File: src/rtl/red_marker_locator_if.sv
// Pixel stream in / marker positions out for red_marker_locator.
// The source drives pix_*; the locator drives the position results.
interface red_marker_locator_if;
  localparam int unsigned XW = 10;
  localparam int unsigned CW = 8;

  logic          pix_valid;
  logic          pix_sof;
  logic          pix_eol;
  logic          pix_eof;
  logic [CW-1:0] pix_r;
  logic [CW-1:0] pix_g;
  logic [CW-1:0] pix_b;
  logic [XW-1:0] first_red_pos_x;
  logic [XW-1:0] sec_red_pos_x;
  logic          pos_valid;
  logic          lock;

  modport master (
    output pix_valid, pix_sof, pix_eol, pix_eof, pix_r, pix_g, pix_b,
    input  first_red_pos_x, sec_red_pos_x, pos_valid, lock
  );

  modport slave (
    input  pix_valid, pix_sof, pix_eol, pix_eof, pix_r, pix_g, pix_b,
    output first_red_pos_x, sec_red_pos_x, pos_valid, lock
  );
endinterface

File: src/rtl/red_marker_locator.sv
// Finds the two red calibration markers on one scan row per frame and
// publishes their x centres after the frame's eof pixel.
module red_marker_locator #(
  parameter int unsigned SCAN_ROW = 240,
  parameter int unsigned R_MIN    = 200,
  parameter int unsigned GB_MAX   = 80,
  parameter int unsigned MIN_RUN  = 4
) (
  input  logic                 clk,
  input  logic                 rst_n,
  red_marker_locator_if.slave  bus
);

  localparam int unsigned XW = 10;
  localparam int unsigned CW = 8;
  localparam logic [XW-1:0] MAX_V     = '1;
  localparam logic [XW-1:0] ROW_V     = XW'(SCAN_ROW);
  localparam logic [XW-1:0] PRE_ROW_V = XW'(SCAN_ROW - 1);
  localparam logic [XW-1:0] MIN_RUN_V = XW'(MIN_RUN);
  localparam logic [CW-1:0] R_MIN_V   = CW'(R_MIN);
  localparam logic [CW-1:0] GB_MAX_V  = CW'(GB_MAX);

  typedef enum logic [2:0] {IDLE, SCAN, HUNT1, HUNT2, DONE} state_t;

  state_t        r_state;
  logic [XW-1:0] r_x, r_y;
  logic          r_open;
  logic [XW-1:0] r_start, r_len;
  logic [XW-1:0] r_m1, r_m2;
  logic          r_both;
  logic [XW-1:0] r_first, r_sec;
  logic          r_pos_valid, r_lock;

  logic          w_red, w_act;
  state_t        w_cur, w_nst;
  logic [XW-1:0] w_px, w_py, w_start, w_len, w_m1, w_m2;
  logic          w_open, w_both;
  logic          w_copen;
  logic [XW-1:0] w_cstart, w_clen, w_centre;
  logic [XW-1:0] w_nx, w_ny, w_nstart, w_nlen, w_nm1, w_nm2;
  logic          w_nopen, w_nboth, w_pub;

  assign w_red = (bus.pix_r >= R_MIN_V) && (bus.pix_g <= GB_MAX_V) && (bus.pix_b <= GB_MAX_V);
  assign w_act = bus.pix_valid && ((r_state != IDLE) || bus.pix_sof);

  // Effective context for the current pixel: a sof restarts the frame before the pixel is processed.
  always_comb begin
    w_cur   = r_state;
    w_px    = r_x;
    w_py    = r_y;
    w_open  = r_open;
    w_start = r_start;
    w_len   = r_len;
    w_m1    = r_m1;
    w_m2    = r_m2;
    w_both  = r_both;
    if (bus.pix_sof) begin
      w_cur   = (SCAN_ROW == 0) ? HUNT1 : SCAN;
      w_px    = '0;
      w_py    = '0;
      w_open  = 1'b0;
      w_start = '0;
      w_len   = '0;
      w_m1    = '0;
      w_m2    = '0;
      w_both  = 1'b0;
    end
  end

  always_comb begin
    w_nst    = r_state;
    w_nx     = r_x;
    w_ny     = r_y;
    w_nopen  = r_open;
    w_nstart = r_start;
    w_nlen   = r_len;
    w_nm1    = r_m1;
    w_nm2    = r_m2;
    w_nboth  = r_both;
    w_pub    = 1'b0;
    w_copen  = w_open;
    w_cstart = w_start;
    w_clen   = w_len;
    w_centre = w_cstart + (w_clen >> 1);
    if (w_act) begin
      w_nst    = w_cur;
      w_nx     = bus.pix_eol ? '0 : ((w_px == MAX_V) ? w_px : w_px + 1'b1);
      w_ny     = (bus.pix_eol && (w_py != MAX_V)) ? w_py + 1'b1 : w_py;
      w_nopen  = w_open;
      w_nstart = w_start;
      w_nlen   = w_len;
      w_nm1    = w_m1;
      w_nm2    = w_m2;
      w_nboth  = w_both;

      if ((SCAN_ROW != 0) && (w_cur == SCAN) && bus.pix_eol && (w_py == PRE_ROW_V))
        w_nst = HUNT1;

      if ((w_cur == HUNT1) || (w_cur == HUNT2)) begin
        if (w_red) begin
          if (w_open) begin
            w_clen = (w_len == MAX_V) ? w_len : w_len + 1'b1;
          end else begin
            w_copen  = 1'b1;
            w_cstart = w_px;
            w_clen   = XW'(1);
          end
        end
        w_centre = w_cstart + (w_clen >> 1);
        // A red eol pixel has already been folded into the run above.
        if (w_copen && (!w_red || bus.pix_eol)) begin
          w_nopen  = 1'b0;
          w_nstart = '0;
          w_nlen   = '0;
          if (w_clen >= MIN_RUN_V) begin
            if (w_cur == HUNT1) begin
              w_nm1 = w_centre;
              w_nst = HUNT2;
            end else begin
              w_nm2   = w_centre;
              w_nboth = 1'b1;
              w_nst   = DONE;
            end
          end
        end else begin
          w_nopen  = w_copen;
          w_nstart = w_cstart;
          w_nlen   = w_clen;
        end
        if (bus.pix_eol) w_nst = DONE;
      end

      if (bus.pix_eof) begin
        w_pub = 1'b1;
        w_nst = SCAN;
      end
    end
  end

  always_ff @(posedge clk or negedge rst_n) begin
    if (!rst_n) begin
      r_state     <= IDLE;
      r_x         <= '0;
      r_y         <= '0;
      r_open      <= 1'b0;
      r_start     <= '0;
      r_len       <= '0;
      r_m1        <= '0;
      r_m2        <= '0;
      r_both      <= 1'b0;
      r_first     <= '0;
      r_sec       <= '0;
      r_pos_valid <= 1'b0;
      r_lock      <= 1'b0;
    end else begin
      r_state     <= w_nst;
      r_x         <= w_nx;
      r_y         <= w_ny;
      r_open      <= w_nopen;
      r_start     <= w_nstart;
      r_len       <= w_nlen;
      r_m1        <= w_nm1;
      r_m2        <= w_nm2;
      r_both      <= w_nboth;
      r_pos_valid <= 1'b0;
      if (w_pub) begin
        r_lock <= w_nboth;
        if (w_nboth) begin
          r_first     <= w_nm1;
          r_sec       <= w_nm2;
          r_pos_valid <= 1'b1;
        end
      end
    end
  end

  assign bus.first_red_pos_x = r_first;
  assign bus.sec_red_pos_x   = r_sec;
  assign bus.pos_valid       = r_pos_valid;
  assign bus.lock            = r_lock;

endmodule
File: src/flat_wrapper.sv
// flat-port wrapper written by rule: the top's interface ports become plain ports
module red_marker_locator_flat 
#(
  parameter int unsigned SCAN_ROW = 240,
  parameter int unsigned R_MIN    = 200,
  parameter int unsigned GB_MAX   = 80,
  parameter int unsigned MIN_RUN  = 4
)
  (clk, rst_n, bus_pix_valid, bus_pix_sof, bus_pix_eol, bus_pix_eof, bus_pix_r, bus_pix_g, bus_pix_b, bus_first_red_pos_x, bus_sec_red_pos_x, bus_pos_valid, bus_lock);
  red_marker_locator_if bus_i ();
  input  logic clk;
  input  logic rst_n;
  input wire logic [$bits(bus_i.pix_valid)-1:0] bus_pix_valid;
  input wire logic [$bits(bus_i.pix_sof)-1:0] bus_pix_sof;
  input wire logic [$bits(bus_i.pix_eol)-1:0] bus_pix_eol;
  input wire logic [$bits(bus_i.pix_eof)-1:0] bus_pix_eof;
  input wire logic [$bits(bus_i.pix_r)-1:0] bus_pix_r;
  input wire logic [$bits(bus_i.pix_g)-1:0] bus_pix_g;
  input wire logic [$bits(bus_i.pix_b)-1:0] bus_pix_b;
  output wire logic [$bits(bus_i.first_red_pos_x)-1:0] bus_first_red_pos_x;
  output wire logic [$bits(bus_i.sec_red_pos_x)-1:0] bus_sec_red_pos_x;
  output wire logic [$bits(bus_i.pos_valid)-1:0] bus_pos_valid;
  output wire logic [$bits(bus_i.lock)-1:0] bus_lock;
  assign bus_i.pix_valid = bus_pix_valid;
  assign bus_i.pix_sof = bus_pix_sof;
  assign bus_i.pix_eol = bus_pix_eol;
  assign bus_i.pix_eof = bus_pix_eof;
  assign bus_i.pix_r = bus_pix_r;
  assign bus_i.pix_g = bus_pix_g;
  assign bus_i.pix_b = bus_pix_b;
  assign bus_first_red_pos_x = bus_i.first_red_pos_x;
  assign bus_sec_red_pos_x = bus_i.sec_red_pos_x;
  assign bus_pos_valid = bus_i.pos_valid;
  assign bus_lock = bus_i.lock;
  red_marker_locator #(.SCAN_ROW(SCAN_ROW), .R_MIN(R_MIN), .GB_MAX(GB_MAX), .MIN_RUN(MIN_RUN)) u_core (.clk(clk), .rst_n(rst_n), .bus(bus_i));
endmodule
File: config.mk
export PLATFORM = ihp-sg13g2
export DESIGN_NAME = red_marker_locator_flat
export DESIGN_NICKNAME = d
export VERILOG_FILES = /design/src/rtl/red_marker_locator_if.sv /design/src/rtl/red_marker_locator.sv /design/src/flat_wrapper.sv
export SDC_FILE = /design/constraint.sdc
export NUM_CORES = 1
export LEC_CHECK = 0
export ABC_AREA = 1
export ABC_CLOCK_PERIOD_IN_PS = 2400
export BUFFER_PORTS_ARGS = -buffer_cell sg13g2_buf_2
export CORE_ASPECT_RATIO = 0.6
export CORE_MARGIN = 22
export CORE_UTILIZATION = 45
export DETAILED_ROUTE_END_ITERATION = 8
export PLACE_DENSITY = 0.79
export SLEW_MARGIN = 5
export SYNTH_ARGS = -nofsm -noshare
export SYNTH_HDL_FRONTEND = slang
export SYNTH_SLANG_ARGS = --single-unit
File: constraint.sdc
create_clock -name clk -period 2.4 [get_ports clk]
set_input_delay 0.36 -clock clk [delete_from_list [all_inputs] [get_ports clk]]
set_output_delay 0.36 -clock clk [all_outputs]
set_load 0.005 [all_outputs]
File: ihp-sg13g2_excerpts/config.mk
# Excerpt of ihp-sg13g2/config.mk
# The design's config.mk overrides what is set with ?=.
export DONT_USE_CELLS += \
sg13g2_lgcp_1 \
sg13g2_sighold \
sg13g2_slgcp_1 \
sg13g2_dfrbp_2
export CORE_MARGIN ?= 17.5
export PLACE_DENSITY ?= 0.65
export MIN_ROUTING_LAYER    ?= Metal2
export MAX_ROUTING_LAYER    ?= Metal5
File: ihp-sg13g2_excerpts/tech.lef
# Excerpt of ihp-sg13g2/lef/sg13g2_tech.lef
LAYER Metal2
  TYPE ROUTING ;
  DIRECTION VERTICAL ;
  PITCH 0.48 ;
  WIDTH 0.20 ;
END Metal2
LAYER Metal3
  TYPE ROUTING ;
  DIRECTION HORIZONTAL ;
  PITCH 0.42 ;
  WIDTH 0.20 ;
END Metal3
LAYER Metal4
  TYPE ROUTING ;
  DIRECTION VERTICAL ;
  PITCH 0.48 ;
  WIDTH 0.20 ;
END Metal4
LAYER Metal5
  TYPE ROUTING ;
  DIRECTION HORIZONTAL ;
  PITCH 0.42 ;
  WIDTH 0.20 ;
END Metal5
# Excerpt of ihp-sg13g2/lef/sg13g2_stdcell.lef
SITE CoreSite
  CLASS CORE ;
  SIZE 0.48 BY 3.78 ;
END CoreSite
File: ihp-sg13g2_excerpts/setRC.tcl
# Excerpt of ihp-sg13g2/setRC.tcl
# Resistance in kohm and capacitance in pF, per um of wire. Final timing uses extracted values instead.
set_layer_rc -layer Metal2 -resistance 2.53519E-03 -capacitance 1.69121E-04
set_layer_rc -layer Metal3 -resistance 1.54329E-03 -capacitance 1.82832E-04
set_layer_rc -layer Metal4 -resistance 6.31424E-04 -capacitance 1.66454E-04
set_layer_rc -layer Metal5 -resistance 6.84051E-04 -capacitance 8.57431E-05
set_wire_rc -signal -resistance 2.07259E-03 -capacitance 1.73072E-04
set_wire_rc -clock -resistance 2.48603E-03 -capacitance 1.44812E-04
File: ihp-sg13g2_excerpts/cells.lib
/* Parts of the Liberty data used for synthesis and timing (excerpt, values as in the source).
   Cells: for some kinds of gate, the type with the most instances after synthesis (run 1). Some
   cells of the worst setup path after synthesis (run 1) are included. Some of that path's arcs have
   their delay table, with only the index points near the path's slews and loads. Where several
   tables fit an arc's edges, the slowest sets its delay; tables that set no delay on this path are
   left out. Everything else is left out. */
/* ihp-sg13g2/lib/sg13g2_stdcell_typ_1p20V_25C.lib */
library (sg13g2_stdcell_typ_1p20V_25C) {
  delay_model : table_lookup;
  capacitive_load_unit (1,pf);
  leakage_power_unit : "1pW";
  time_unit : "1ns";
  voltage_unit : "1V";
  nom_temperature : 25;
  nom_voltage : 1.2;
  operating_conditions (sg13g2_stdcell_typ_1p20V_25C) {
    process : 1;
    temperature : 25;
    voltage : 1.2;
  }
  lu_table_template (TIMING_DELAY_7x7ds1) {
    variable_1 : input_net_transition;
    variable_2 : total_output_net_capacitance;
  }
  cell (sg13g2_a21oi_1) {
    area : 9.072;
    cell_leakage_power : 114.477;
    pin (Y) {
      direction : "output";
      function : "!((A1*A2)+B1)";
    }
    pin (A1) {
      direction : "input";
      capacitance : 0.00301392;
    }
    pin (A2) {
      direction : "input";
      capacitance : 0.00304949;
    }
    pin (B1) {
      direction : "input";
      capacitance : 0.00287829;
    }
  }
  cell (sg13g2_buf_4) {
    area : 14.5152;
    pin (X) {
      direction : "output";
      function : "A";
      timing () {
        related_pin : "A";
        timing_sense : positive_unate;
        timing_type : combinational;
        cell_fall (TIMING_DELAY_7x7ds1) {
          index_1 ("0.0186, 0.0966");
          index_2 ("0.001, 0.0936, 0.156");
          values ( \
            "0.0624446, 0.126646, 0.162059", \
            "0.0998451, 0.165055, 0.200625" \
          );
        }
      }
    }
    pin (A) {
      direction : "input";
      capacitance : 0.00370215;
    }
  }
  cell (sg13g2_dfrbpq_1) {
    area : 48.9888;
    cell_leakage_power : 510.516;
    pin (Q) {
      direction : "output";
      function : "IQ";
    }
    pin (CLK) {
      direction : "input";
      capacitance : 0.00276968;
    }
    pin (D) {
      direction : "input";
      capacitance : 0.00141962;
    }
    pin (RESET_B) {
      direction : "input";
      capacitance : 0.00508666;
    }
    ff (IQ,IQN) {
      clear : "RESET_B'";
      clocked_on : "CLK";
      next_state : "D";
    }
  }
  cell (sg13g2_inv_1) {
    area : 5.4432;
    cell_leakage_power : 63.0032;
    pin (Y) {
      direction : "output";
      function : "!(A)";
    }
    pin (A) {
      direction : "input";
      capacitance : 0.00286745;
    }
  }
  cell (sg13g2_inv_8) {
    area : 18.144;
    pin (Y) {
      direction : "output";
      function : "!(A)";
      timing () {
        related_pin : "A";
        timing_sense : negative_unate;
        timing_type : combinational;
        cell_rise (TIMING_DELAY_7x7ds1) {
          index_1 ("0.0186, 0.0966, 0.174");
          index_2 ("0.001, 0.1872");
          values ( \
            "0.0163317, 0.0846279", \
            "0.0300496, 0.127015", \
            "0.0366033, 0.160663" \
          );
        }
      }
    }
    pin (A) {
      direction : "input";
      capacitance : 0.0224507;
    }
  }
  cell (sg13g2_nand2_1) {
    area : 7.2576;
    cell_leakage_power : 81.2456;
    pin (Y) {
      direction : "output";
      function : "!(A*B)";
    }
    pin (A) {
      direction : "input";
      capacitance : 0.00288593;
    }
    pin (B) {
      direction : "input";
      capacitance : 0.00297812;
    }
  }
  cell (sg13g2_nor2_1) {
    area : 7.2576;
    cell_leakage_power : 82.9235;
    pin (Y) {
      direction : "output";
      function : "!(A+B)";
    }
    pin (A) {
      direction : "input";
      capacitance : 0.00304068;
    }
    pin (B) {
      direction : "input";
      capacitance : 0.00291906;
    }
  }
  cell (sg13g2_nor4_1) {
    area : 10.8864;
    pin (Y) {
      direction : "output";
      function : "!(A+B+C+D)";
      timing () {
        related_pin : "B";
        timing_sense : negative_unate;
        timing_type : combinational;
        cell_fall (TIMING_DELAY_7x7ds1) {
          index_1 ("0.0966, 0.174");
          index_2 ("0.001, 0.0234, 0.039");
          values ( \
            "0.0628627, 0.130771, 0.167919", \
            "0.0823981, 0.167724, 0.210465" \
          );
        }
      }
    }
    pin (A) {
      direction : "input";
      capacitance : 0.00298675;
    }
    pin (B) {
      direction : "input";
      capacitance : 0.003003;
    }
    pin (C) {
      direction : "input";
      capacitance : 0.00297233;
    }
    pin (D) {
      direction : "input";
      capacitance : 0.00283259;
    }
  }
  cell (sg13g2_o21ai_1) {
    area : 9.072;
    pin (Y) {
      direction : "output";
      function : "!((A1+A2)*B1)";
      timing () {
        related_pin : "B1";
        timing_sense : negative_unate;
        timing_type : combinational;
        when : "(!A1 * A2)";
        cell_rise (TIMING_DELAY_7x7ds1) {
          index_1 ("0.0186, 0.0966");
          index_2 ("0.001, 0.0234");
          values ( \
            "0.0262113, 0.103863", \
            "0.049992, 0.147256" \
          );
        }
      }
    }
    pin (A1) {
      direction : "input";
      capacitance : 0.00337155;
    }
    pin (A2) {
      direction : "input";
      capacitance : 0.0033406;
    }
    pin (B1) {
      direction : "input";
      capacitance : 0.00320963;
    }
  }
}
Use of the excerpt's cells after synthesis (run 1)
{"cell": "nand2_1", "n": 124, "total_area_um2": 899.9}
{"cell": "inv_1", "n": 98, "total_area_um2": 533.4}
{"cell": "dfrbpq_1", "n": 87, "total_area_um2": 4262.0}
{"cell": "nor2_1", "n": 75, "total_area_um2": 544.3}
{"cell": "a21oi_1", "n": 62, "total_area_um2": 562.5}
{"cell": "o21ai_1", "n": 62, "total_area_um2": 562.5}
{"cell": "nor4_1", "n": 5, "total_area_um2": 54.4}
{"cell": "buf_4", "n": 4, "total_area_um2": 58.1}
{"cell": "inv_8", "n": 2, "total_area_um2": 36.3}
{"cell": "types not in the excerpt (23)", "n": 182, "total_area_um2": 1998.4}
{"cell": "total", "n": 701, "total_area_um2": 9511.8}

Slew, load and delay along the worst setup path after synthesis (run 1)
OpenSTA, ideal clock, no wires.
{"block": "synth_path_start", "path_kind": "input port to flip-flop", "input_arrival_ns": 0.3600}
{"cell": "buf_8", "arc": "A->X", "edge_in_out": "fall->fall", "input_slew_ns": 0.0000, "fanout": 5, "output_load_pF": 0.0335, "arc_delay_ns": 0.0656, "t_out_ns": 0.4256}
{"cell": "inv_8", "arc": "A->Y", "edge_in_out": "fall->rise", "input_slew_ns": 0.0274, "fanout": 8, "output_load_pF": 0.0229, "arc_delay_ns": 0.0263, "t_out_ns": 0.4519}
{"cell": "nand3_1", "arc": "A->Y", "edge_in_out": "rise->fall", "input_slew_ns": 0.0210, "fanout": 1, "output_load_pF": 0.0036, "arc_delay_ns": 0.0602, "t_out_ns": 0.5121}
{"cell": "buf_4", "arc": "A->X", "edge_in_out": "fall->fall", "input_slew_ns": 0.0572, "fanout": 5, "output_load_pF": 0.0175, "arc_delay_ns": 0.0924, "t_out_ns": 0.6046}
{"cell": "nor3_2", "arc": "C->Y", "edge_in_out": "fall->rise", "input_slew_ns": 0.0296, "fanout": 4, "output_load_pF": 0.0116, "arc_delay_ns": 0.0976, "t_out_ns": 0.7022}
{"cell": "nand3_1", "arc": "A->Y", "edge_in_out": "rise->fall", "input_slew_ns": 0.1138, "fanout": 3, "output_load_pF": 0.0112, "arc_delay_ns": 0.1425, "t_out_ns": 0.8447}
{"cell": "nor3_2", "arc": "C->Y", "edge_in_out": "fall->rise", "input_slew_ns": 0.1268, "fanout": 4, "output_load_pF": 0.0123, "arc_delay_ns": 0.1293, "t_out_ns": 0.9740}
{"cell": "nand3_1", "arc": "A->Y", "edge_in_out": "rise->fall", "input_slew_ns": 0.1262, "fanout": 1, "output_load_pF": 0.0036, "arc_delay_ns": 0.0932, "t_out_ns": 1.0672}
{"cell": "buf_4", "arc": "A->X", "edge_in_out": "fall->fall", "input_slew_ns": 0.0721, "fanout": 6, "output_load_pF": 0.0282, "arc_delay_ns": 0.1072, "t_out_ns": 1.1744}
{"cell": "nand2_2", "arc": "A->Y", "edge_in_out": "fall->rise", "input_slew_ns": 0.0377, "fanout": 1, "output_load_pF": 0.0029, "arc_delay_ns": 0.0280, "t_out_ns": 1.2024}
{"cell": "nand2_1", "arc": "A->Y", "edge_in_out": "rise->fall", "input_slew_ns": 0.0258, "fanout": 1, "output_load_pF": 0.0031, "arc_delay_ns": 0.0413, "t_out_ns": 1.2437}
{"cell": "o21ai_1", "arc": "B1->Y", "edge_in_out": "fall->rise", "input_slew_ns": 0.0431, "fanout": 4, "output_load_pF": 0.0113, "arc_delay_ns": 0.0721, "t_out_ns": 1.3158}
{"cell": "nor4_1", "arc": "B->Y", "edge_in_out": "rise->fall", "input_slew_ns": 0.1523, "fanout": 1, "output_load_pF": 0.0029, "arc_delay_ns": 0.0836, "t_out_ns": 1.3994}
{"cell": "nand2_1", "arc": "B->Y", "edge_in_out": "fall->rise", "input_slew_ns": 0.0523, "fanout": 1, "output_load_pF": 0.0057, "arc_delay_ns": 0.0525, "t_out_ns": 1.4519}
{"cell": "nand2_2", "arc": "A->Y", "edge_in_out": "rise->fall", "input_slew_ns": 0.0427, "fanout": 3, "output_load_pF": 0.0140, "arc_delay_ns": 0.0647, "t_out_ns": 1.5167}
{"cell": "a21oi_2", "arc": "B1->Y", "edge_in_out": "fall->rise", "input_slew_ns": 0.0682, "fanout": 5, "output_load_pF": 0.0176, "arc_delay_ns": 0.1083, "t_out_ns": 1.6250}
{"cell": "nand2_2", "arc": "A->Y", "edge_in_out": "rise->fall", "input_slew_ns": 0.1037, "fanout": 2, "output_load_pF": 0.0067, "arc_delay_ns": 0.0651, "t_out_ns": 1.6901}
{"cell": "o21ai_1", "arc": "A2->Y", "edge_in_out": "fall->rise", "input_slew_ns": 0.0559, "fanout": 2, "output_load_pF": 0.0071, "arc_delay_ns": 0.1163, "t_out_ns": 1.8064}
{"cell": "nand2_2", "arc": "A->Y", "edge_in_out": "rise->fall", "input_slew_ns": 0.1099, "fanout": 8, "output_load_pF": 0.0466, "arc_delay_ns": 0.1754, "t_out_ns": 1.9818}
{"cell": "inv_8", "arc": "A->Y", "edge_in_out": "fall->rise", "input_slew_ns": 0.1539, "fanout": 3, "output_load_pF": 0.0311, "arc_delay_ns": 0.0538, "t_out_ns": 2.0356}
{"cell": "buf_8", "arc": "A->X", "edge_in_out": "rise->rise", "input_slew_ns": 0.0449, "fanout": 10, "output_load_pF": 0.0311, "arc_delay_ns": 0.0804, "t_out_ns": 2.1161}
{"cell": "mux2_1", "arc": "S->X", "edge_in_out": "rise->fall", "input_slew_ns": 0.0300, "fanout": 1, "output_load_pF": 0.0014, "arc_delay_ns": 0.1448, "t_out_ns": 2.2608}
{"block": "synth_capture", "t_arrival_ns": 2.2608, "t_required_ns": 2.2781, "slack_ns": 0.0173}

==> results of run 1 <==
worst paths after layout:
check                           startpoint                             to  cells past startpoint
max                        u_core.r_len[1]  u_core.bus.first_red_pos_x[7]                     20
min                          bus_pix_valid              u_core.r_state[1]                      2
max reg2reg                u_core.r_len[1]  u_core.bus.first_red_pos_x[7]                     20
min reg2reg                  u_core.r_y[1]                  u_core.r_y[1]                      1
max in group asynchronous            rst_n                u_core.r_len[5]                      3
min in group asynchronous            rst_n                 u_core.r_m1[1]                      2
sequential cells by signal, summed over array words and instances (netlist names):
register,flops
u_core.r_len,10
u_core.r_both,1
u_core.r_y,10
u_core.bus.pos_valid,1
u_core.r_x,10
u_core.bus.first_red_pos_x,10
u_core.r_m1,10
u_core.r_m2,10
u_core.r_start,10
u_core.r_open,1
u_core.bus.lock,1
u_core.r_state,3
u_core.bus.sec_red_pos_x,10
routing by layer:
metal	up-vias	track usage (%)	part of all wire, %
Metal4	0	0	3.2
Metal2	2268	16.1	47
Metal3	120	13.6	50
Metal1	2711	-	-
Metal5	-	0	0
metrics by stage:
stage | instance area [µm²] | TNS, ns | power [mW] | hold slack, ns | setup WS (ns)
2_1_floorplan | 9510 | 0 | 2.29 | 0.268 | 0.0173
3_3_place_gp | 10600 | 0 | 2.42 | 0.285 | 0.00315
3_5_place_dp | 10600 | -1.48 | 2.43 | 0.285 | -0.117
4_1_cts | 11400 | 0 | 3.91 | 0.225 | 0.161
5_1_grt | 11700 | -2.10 | 4.03 | 0.228 | -0.152
6_report | 11700 | 0 | 3.91 | 0.255 | 0.0539
timing repair:
action,in CTS,in global routing
setup buffers,0,16
endpoints found under the setup margin,0,25
gates resized for setup,0,41
cell families (layout without fill, tap and decap cells):
group,Yosys count,in the layout
flops,87,87
compound gates,156,156
simple gates,297,297
buf+inv,134,314
mux,14,14
xor+xnor,13,13
critical path: stages (launching register included):
cell      delay, ns
dfrbpq_1       0.18
nand3_1        0.13
nor3_2         0.17
nand3_1        0.15
nor3_2         0.12
nand3_1        0.09
buf_4          0.12
nand2_2        0.04
nand2_2        0.04
o21ai_1        0.09
nand2_1        0.14
nand2_2        0.06
buf_1          0.07
nand3_1        0.10
nand2_2        0.06
nand3_1        0.11
nand2_2        0.07
xor2_1         0.17
a21oi_1        0.11
o21ai_1        0.11
mux2_1         0.11
power by group through the flow:
stage               clock network, mW  registers (mW)  logic (mW)
floorplan                           0            2.10       0.197
global placement                    0            2.10       0.318
detailed placement                  0            2.10       0.328
CTS                              1.50            2.09       0.330
global route                     1.56            2.09       0.382
finish                           1.48            2.09       0.347
layout make-up:
| type | count | share of cell area, % |
|---|---|---|
| multi-input combinational | 480 | 37.8 |
| inverter | 102 | 5.08 |
| clock inverter | 9 | 0.418 |
| clock buffer | 17 | 6.40 |
| sequential | 87 | 36.4 |
| timing repair buffer | 186 | 13.8 |
cells in the final DEF, fill, tap and decap left out, types with 3 or more instances in the layout:
cell,count
and2_1,4
nor3_2,4
nor3_1,7
nor2_2,3
nand3_1,35
buf_1,116
nand2_1,105
buf_16,17
nand2b_1,19
nor2_1,73
a21oi_1,58
xnor2_1,7
nor2b_1,8
a21oi_2,6
buf_8,7
xor2_1,6
nand4_1,5
mux2_1,14
o21ai_1,62
inv_1,105
nand2_2,24
dfrbpq_1,86
buf_4,4
buf_2,59
a22oi_1,29
nor4_1,5
==> reports/metrics.cfg, run 1 <==
[outcome]
status = complete, but fails checks
violations = max-fanout violations

[critical_path]
cp-start-kind = register
required_ns = 2.58
cp_data_arrival_time_ns = 2.53
critical_path_class = register to register
reg2reg_slack_ns = 0.05
critPathMaxFanout = 6
cp-end-kind = register

[synthesis]
ys_top_cells_by_count = 124 x nand2_1, 98 x inv_1, 87 x dfrbpq_1
synth_compound_area_share_pct = 15.6
synth_top_cell_area_share_pct = 44.8
synth_xor_area_share_pct = 1.98
syn_inst = 701
ys_types = 32
ys_warn_count = 1
syn_nets = 731
synthMuxAreaShare_pct = 2.67
synth_simple_gate_area_share_pct = 25.3
yosysMostFrequentCell = nand2_1
yosysTopAreaCell = dfrbpq_1
syn_area_um2 = 9510
synth_area_leaders = dfrbpq_1 45%, nand2_1 9.5%, a21oi_1 5.9%
synth_seq_cells = 87
yosysSeqAreaShare_pct = 44.8
synth_area_per_cell_um2 = 13.6
synth_ff_type = dfrbpq_1
synth_comb_area_leader = simple AND/OR/NAND/NOR gates

[routing]
metal2_length_mm = 9.39
avgViaCountPerCell = 5.79
drtIter0Drc = 272
wire_per_inst_um = 22.7
drt-pass1-iter-count = 5
dr_wl_metal3_mm = 9.99
wl_mm = 20.0
dr_wl_metal4_um = 650
antenna_left = 0
drc = 0
routed-via-count = 5099

[sta]
hold_violations = 0
clock.fmax_mhz = 426
timing.final.crit_share_pct = 97.8
tightest_slew_ns = 0.249
fin_crit_ns = 2.35
skew_ns = 0.0110
setup_viol = 0
drv_fanout = 1
slew_violations = 0
rsz0062_at_grt = true
maxSlewHeadroom_pct = 90.1

[finish]
seq_area_um2 = 4260
final_util_pct = 57.1
drive_gt1_share_pct = 15.0
multiInputGateArea_um2 = 4430
nNetsFinal = 904
num_antenna_cells = 0
num-fill-cells = 1099
area_growth_pct = 23.1
layoutNonFillerInstCount = 881

[placed_design]
place_inst = 839
dp.final_hpwl_mm = 15.7
port_buffers = 48
gp_congestion = 0.505

[die]
initial_utilization_pct = 46.4
num_rows = 29
dieArea_um2 = 36300
tap_cells = 0
die_width_um = 232
core_um2 = 20500
pin_count = 52
fp.dieH_um = 157

[cts]
htree_levels = 4
clockBufferDepth = 2
clk_latency_ns = 0.30
holdBufCountCts = 0
cts_buffers = 17
cts_tree = done
cts.sink_count = 87
cts_root_buf = buf_8
clk_pin_slew_ns = 0.03

[global_routing]
grt_use_total_pct = 7.36
grt_max_degree = 17
overflow = 0
grt_pass1_vias = 5172
grt_pass1_wl_mm = 31.0
antenna_found_initial = 0

[pwr]
swShare_pct = 18.0
switching_power_mw = 0.703
power.density_nw_per_um2 = 334
pwr-share-comb_pct = 8.9
pwr-share-clk_pct = 37.7
leakage_nw = 630
ir_drop_uv = 15400
share_seq_of_total_power_pct = 53.4
internal_power_mw = 3.21

[min_path]
hold_path.class = input port to register

[flow_run]
max_cap_viol_count = 0

Note: power is estimated with default switching activity, not from simulation.
==> run 2: changes to the inputs <==
--- a/config.mk
+++ b/config.mk
@@ -8,11 +8,15 @@
 export ABC_AREA = 1
 export ABC_CLOCK_PERIOD_IN_PS = 2400
 export BUFFER_PORTS_ARGS = -buffer_cell sg13g2_buf_2
+export CAP_MARGIN = 30
+export CELL_PAD_IN_SITES_DETAIL_PLACEMENT = 0
+export CELL_PAD_IN_SITES_GLOBAL_PLACEMENT = 1
 export CORE_ASPECT_RATIO = 0.6
 export CORE_MARGIN = 22
-export CORE_UTILIZATION = 45
+export CORE_UTILIZATION = 42
 export DETAILED_ROUTE_END_ITERATION = 8
-export PLACE_DENSITY = 0.79
+export HOLD_SLACK_MARGIN = 0.12
+export PLACE_DENSITY = 0.9
 export SLEW_MARGIN = 5
 export SYNTH_ARGS = -nofsm -noshare
 export SYNTH_HDL_FRONTEND = slang
==> run 2 against run 1 <==
Against the previous run: the flow still finishes with violations (max-fanout violations); sequential cell count is the same; non-clock buffer count grew 25; worst hold slack lost 0.020 ns; utilization shrank 3.5 points; register-to-register slack is essentially flat; clock power is essentially flat; first-iteration DRC count shrank 13%; setup slack lost 0.0031 ns; die area grew 5.4%; design area grew 0.54%; largest power group unchanged.
==> reports/metrics.cfg, run 2 (same netlist as run 1, synthesis figures left out) <==
[outcome]
status = complete, but fails checks
violations = max-fanout violations

[finish]
layoutNonFillerInstCount = 906  ; +2.8%
nNetsFinal = 929  ; +2.8%
num_antenna_cells = 0  ; unchanged
final_cell_mix = 140 x buf_1, 109 x nand2_1, 107 x inv_1
area_growth_pct = 23.8
drive_gt1_share_pct = 13.4  ; -1.6 points
final_common_cell = buf_1

[cts]
holdBufCountCts = 0  ; unchanged
clk_latency_ns = 0.30  ; about the same
clockBufferDepth = 2  ; unchanged
cts.sink_count = 87  ; unchanged
htree_levels = 4  ; unchanged
cts_buffers = 17  ; unchanged
cts_root_buf = buf_8
clk_pin_slew_ns = 0.03  ; about the same
cts_tree = done

[critical_path]
cp-end-kind = register
critPathMaxFanout = 6  ; unchanged
cp_data_arrival_time_ns = 2.53  ; about the same
required_ns = 2.58  ; about the same
reg2reg_slack_ns = 0.06  ; about the same
critical_path_class = input port to register
cp-start-kind = input port

[global_routing]
overflow = 0  ; unchanged
grt_max_degree = 17  ; unchanged
grt_pass1_wl_mm = 32.1  ; +3.3%
antenna_found_initial = 0  ; unchanged
grt_pass1_vias = 5235  ; +1.2%
grt_use_total_pct = 7.06  ; -0.30 points

[routing]
wl_mm = 20.5  ; +2.6%
drt-pass1-iter-count = 4  ; -1
avgViaCountPerCell = 5.74  ; -0.81%
highest_layer = Metal4
drc = 0  ; unchanged
dr_wl_metal3_mm = 9.96  ; -0.30%
metal2_length_mm = 9.90  ; +5.5%
dr_wl_metal4_um = 686  ; +5.5%
antenna_left = 0  ; unchanged
routed-via-count = 5201  ; +2.0%
drtIter0Drc = 238  ; -13%
wire_per_inst_um = 22.7  ; -0.24%

[sta]
maxSlewHeadroom_pct = 90.2  ; +0.17 points
timing.final.crit_share_pct = 97.9  ; +0.13 points
clock.fmax_mhz = 426  ; -0.13%
hold_violations = 0  ; unchanged
rsz0062_at_grt = true
skew_ns = 0.0142  ; +0.00325 ns
drv_fanout = 1  ; unchanged
tightest_slew_ns = 0.245  ; -0.00418 ns
slew_violations = 0  ; unchanged
setup_viol = 0  ; unchanged
fin_crit_ns = 2.35  ; +0.00308 ns

[pwr]
ir_drop_uv = 4860  ; -68%
share_seq_of_total_power_pct = 53.2  ; -0.2 points
power.density_nw_per_um2 = 333  ; -0.27%
pwr-share-comb_pct = 8.9  ; about the same
internal_power_mw = 3.21  ; about the same
switching_power_mw = 0.712  ; +1.2%
leakage_nw = 707  ; +12%
swShare_pct = 18.2  ; +0.17 points
pwr-share-clk_pct = 38.0  ; +0.3 points
finalPower_mw = 3.92  ; +0.27%

[die]
num_rows = 30  ; +3.4%
pin_count = 52  ; unchanged
fp.dieH_um = 161  ; +2.5%
dieArea_um2 = 38300  ; +5.4%
die_width_um = 238  ; +2.8%
tap_cells = 0  ; unchanged
initial_utilization_pct = 43.3  ; -3.1 points
core_um2 = 22000  ; +7.2%

[min_path]
hold_path.class = input port to register

[flow_run]
max_cap_viol_count = 0  ; unchanged

[placed_design]
port_buffers = 48  ; unchanged
place_inst = 859  ; +2.4%
dp.final_hpwl_mm = 16.3  ; +4.1%
gp_congestion = 0.489  ; -3.3%

[run 2: cell types whose count changed in the layout (fill, tap and decap cells not counted), moves of 4 or more]
cell     previous run  this run
a21oi_1            58        62
buf_1             116       140
a21oi_2             6         2
buf_2              59        64
nand2_1           105       109
nand2_2            24        20
[run 2: per-layer routing]
metal   track usage [%]  vias to the layer above
Metal3             12.8                      139
Metal2             15.7                     2309
Metal1                -                     2753
Metal4           0.0115                        0
Metal5                0                        -
[run 2: power by group through the flow]
| stage | clock network [mW] | registers (mW) | logic, mW |
|---|---|---|---|
| after floorplan | 0 | 2.10 | 0.197 |
| after global placement | 0 | 2.10 | 0.321 |
| after detailed placement | 0 | 2.10 | 0.333 |
| after CTS | 1.51 | 2.09 | 0.337 |
| after global routing | 1.56 | 2.09 | 0.385 |
| final | 1.49 | 2.09 | 0.347 |
[run 2: path summary, 6_finish.rpt]
check | cells after the start | to | start
max reg2reg | 21 | u_core.bus.first_red_pos_x[6] | u_core.r_len[1]
max | 23 | u_core.bus.first_red_pos_x[6] | bus_pix_sof
min in group asynchronous | 1 | u_core.r_y[7] | rst_n
max in group asynchronous | 4 | u_core.r_len[2] | rst_n
min | 2 | u_core.r_state[1] | bus_pix_valid
min reg2reg | 2 | u_core.r_len[3] | u_core.r_len[3]
[run 2: area by class of cell]
type	count	area (µm²)
inverter	102	588
timing repair buffer	211	1730
fill	1252	10200
multi-input combinational	480	4390
clock inverter	9	49.0
clock buffer	17	749
sequential	87	4260
[run 2: per-stage QoR]
stage,util (%),area [µm²],hold slack (ns),setup WS [ns],setup TNS (ns)
5_1_grt,53.5,11800,0.219,-0.150,-1.31
4_1_cts,52.5,11500,0.218,0.101,0
2_1_floorplan,-,9510,0.268,0.0173,0
6_report,53.5,11800,0.235,0.0508,0
3_3_place_gp,48.9,10700,0.284,-0.0712,-0.636
3_5_place_dp,48.9,10700,0.287,-0.167,-2.39
[run 2: critical path, cell delays in order]
cell	delay (ns)
buf_2	0.09
inv_8	0.04
nand3_1	0.12
nor3_2	0.17
nand3_1	0.15
nor3_2	0.15
nand3_1	0.10
buf_4	0.11
buf_1	0.08
o21ai_1	0.04
nand2_1	0.09
nand2_2	0.05
nor4_1	0.05
nand2_1	0.08
nand2_2	0.07
buf_2	0.10
nor3_2	0.12
inv_2	0.09
buf_2	0.10
a21oi_1	0.07
o21ai_1	0.09
o21ai_1	0.08
mux2_1	0.13
[run 2: repair_timing]
action,CTS,global route
gates resized for setup,0,25
endpoints found under the setup margin,0,28
setup buffers,0,21
==> run 3: changes to the inputs <==
--- a/config.mk
+++ b/config.mk
@@ -15,9 +15,9 @@
 export CORE_MARGIN = 22
 export CORE_UTILIZATION = 42
 export DETAILED_ROUTE_END_ITERATION = 8
+export GPL_TIMING_DRIVEN = 1
 export HOLD_SLACK_MARGIN = 0.12
-export PLACE_DENSITY = 0.9
-export SLEW_MARGIN = 5
+export PLACE_DENSITY = 0.78
 export SYNTH_ARGS = -nofsm -noshare
 export SYNTH_HDL_FRONTEND = slang
 export SYNTH_SLANG_ARGS = --single-unit
==> run 3 against run 2 <==
Against the previous run: critical endpoint is now u_core.bus.first_red_pos_x[7]; utilization is 0.71 points higher; global-route usage is 0.068 points higher; design area is 1.3% higher; the run still ends with max-fanout violations unresolved.
==> reports/metrics.cfg, run 3 (same netlist as run 1, synthesis figures left out) <==
[cts]
cts_tree = done
cts.sink_count = 87  ; unchanged
clockBufferDepth = 2  ; unchanged
cts_buffers = 17  ; unchanged
clk_pin_slew_ns = 0.03  ; about the same
clk_latency_ns = 0.30  ; about the same
cts_root_buf = buf_8
htree_levels = 4  ; unchanged

[critical_path]
critical_path.slowest_cell = dfrbpq_2
cp-start-kind = register
required_ns = 2.57  ; about the same
reg2reg_slack_ns = 0.11  ; +0.05 ns
critPathMaxFanout = 6  ; unchanged
cpMostUsedCell = nand3_1
cp_slowest_stage_delay_ns = 0.18  ; about the same
cp_data_arrival_time_ns = 2.46  ; -0.07 ns
crit_path_cell_trace = nand3_1 > nor3_2 > nand3_1 > nor3_2 > nand3_1 > buf_4 > inv_4 > o21ai_1 > o21ai_1 > buf_2 > nand2b_1 > nand2_1 > nor2_1 > nand3_1 > nand2_2 > xor2_1 > a21oi_1 > o21ai_1 > mux2_1
cp-end-kind = register
critical_path_class = register to register

[finish]
num_antenna_cells = 0  ; unchanged
area_growth_pct = 25.4
stdcell_area_um2 = 11900  ; +1.3%
nNetsFinal = 946  ; +1.8%
drive_gt1_share_pct = 12.4  ; -1.0 points
final_common_cell = buf_1
final_util_pct = 54.3  ; +0.71 points
final_cell_mix = 163 x buf_1, 114 x nand2_1, 106 x inv_1

[outcome]
status = complete, but fails checks
violations = max-fanout violations

[pwr]
pwr-share-comb_pct = 9.2  ; +0.3 points
share_seq_of_total_power_pct = 53.0  ; -0.2 points
leakage_nw = 691  ; -2.2%
internal_power_mw = 3.22  ; +0.26%
swShare_pct = 18.3  ; +0.11 points
ir_drop_uv = 10600  ; +120%
pwr-share-clk_pct = 37.8  ; -0.2 points
switching_power_mw = 0.719  ; +0.97%
power.density_nw_per_um2 = 330  ; -0.92%

[sta]
drv_fanout = 1  ; unchanged
clock.fmax_mhz = 437  ; +2.6%
tightest_slew_ns = 0.278  ; +0.0324 ns
skew_ns = 0.00782  ; -0.00640 ns
setup_viol = 0  ; unchanged
rsz0062_at_grt = true
timing.final.crit_share_pct = 95.4  ; -2.5 points
slew_violations = 0  ; unchanged
maxSlewHeadroom_pct = 88.9  ; -1.3 points
fin_crit_ns = 2.29  ; -0.0595 ns
hold_violations = 0  ; unchanged

[die]
num_rows = 30  ; unchanged
fp.dieH_um = 161  ; unchanged
tap_cells = 0  ; unchanged
dieArea_um2 = 38300  ; unchanged
die_width_um = 238  ; unchanged
initial_utilization_pct = 43.3  ; unchanged
pin_count = 52  ; unchanged
core_um2 = 22000  ; unchanged

[flow_run]
max_cap_viol_count = 0  ; unchanged

[global_routing]
grt_max_degree = 17  ; unchanged
grt_pass1_vias = 5305  ; +1.3%
grt_use_total_pct = 7.12  ; +0.068 points
grt_pass1_wl_mm = 32.6  ; +1.7%
antenna_found_initial = 0  ; unchanged
overflow = 0  ; unchanged

[routing]
drc = 0  ; unchanged
drt-pass1-iter-count = 4  ; unchanged
wl_mm = 20.5  ; about the same
drtIter0Drc = 217  ; -8.8%
avgViaCountPerCell = 5.63  ; -2.0%
routed-via-count = 5194  ; -0.13%
antenna_left = 0  ; unchanged
wire_per_inst_um = 22.3  ; -1.9%

[placed_design]
port_buffers = 48  ; unchanged
gp_congestion = 0.488  ; -0.18%
placed_cell_area_um2 = 11000  ; +2.3%
dp.final_hpwl_mm = 16.4  ; +0.96%

[min_path]
hold_path.class = input port to register

==> run 3: changes by cell type in the layout (fill, tap and decap cells not counted), sizes merged <==
cell and delta:
buf +17
==> run 3: critical path, delay by kind of cell, from the launching register on <==
family          cells  cell delay, ns
xor+xnor            1            0.18
compound gates      4            0.40
flops               1            0.18
simple gates       10            0.99
buf+inv             3            0.27
mux                 1            0.12
==> run 3: what timing repair did <==
item / 4_1_cts / 5_1_grt
setup buffers: 0 / 9
hold buffers: 0 / 0
endpoints found under the setup margin: 0 / 23
resized for setup: 0 / 18
==> run 3: cell type report <==
cell class              count  area, µm²
fillers                  1278      10100
clock inverters             9       49.0
inverters                 102        590
multi-input cells         480       4380
repair buffers            228       1900
flip-flops and latches     87       4270
clock buffers              17        749
==> run 3: power by group through the flow <==
stage | combinational (mW) | sequential [mW] | clock [mW]
floorplan | 0.197 | 2.10 | 0
global placement | 0.343 | 2.10 | 0
detailed placement | 0.351 | 2.10 | 0
CTS | 0.354 | 2.09 | 1.51
global route | 0.404 | 2.09 | 1.56
finish | 0.362 | 2.09 | 1.49
==> run 3: path summary, 6_finish.rpt <==
| path | cells past startpoint | endpoint | from |
|---|---|---|---|
| worst min-delay path | 2 | u_core.r_state[2] | bus_pix_valid |
| min in group asynchronous | 2 | u_core.r_y[0] | rst_n |
| worst min register to register | 2 | u_core.bus.first_red_pos_x[9] | u_core.bus.first_red_pos_x[9] |
| worst max register to register | 19 | u_core.bus.first_red_pos_x[7] | u_core.r_len[1] |
| max in group asynchronous | 4 | u_core.r_len[9] | rst_n |
| worst max-delay path | 19 | u_core.bus.first_red_pos_x[7] | u_core.r_len[1] |
==> run 3: metal layers <==
metal / vias up / track usage, % / routed length [µm]
Metal5: - / 0 / 49
Metal4: 2 / 0 / 336
Metal3: 76 / 13.5 / 10400
Metal2: 2329 / 15.1 / 9790
Metal1: 2787 / - / -
==> run 3: through the flow <==
step,worst slack (ns),TNS [ns],total power [mW],cells,hold slack (ns)
after floorplan,0.0173,0,2.29,701,0.268
after global placement,-0.113,-1.29,2.44,888,0.284
final,0.110,0,3.94,923,0.271
after CTS,0.121,0,3.95,914,0.238
after global routing,-0.0644,-0.369,4.06,923,0.259
after detailed placement,-0.177,-2.66,2.45,888,0.285
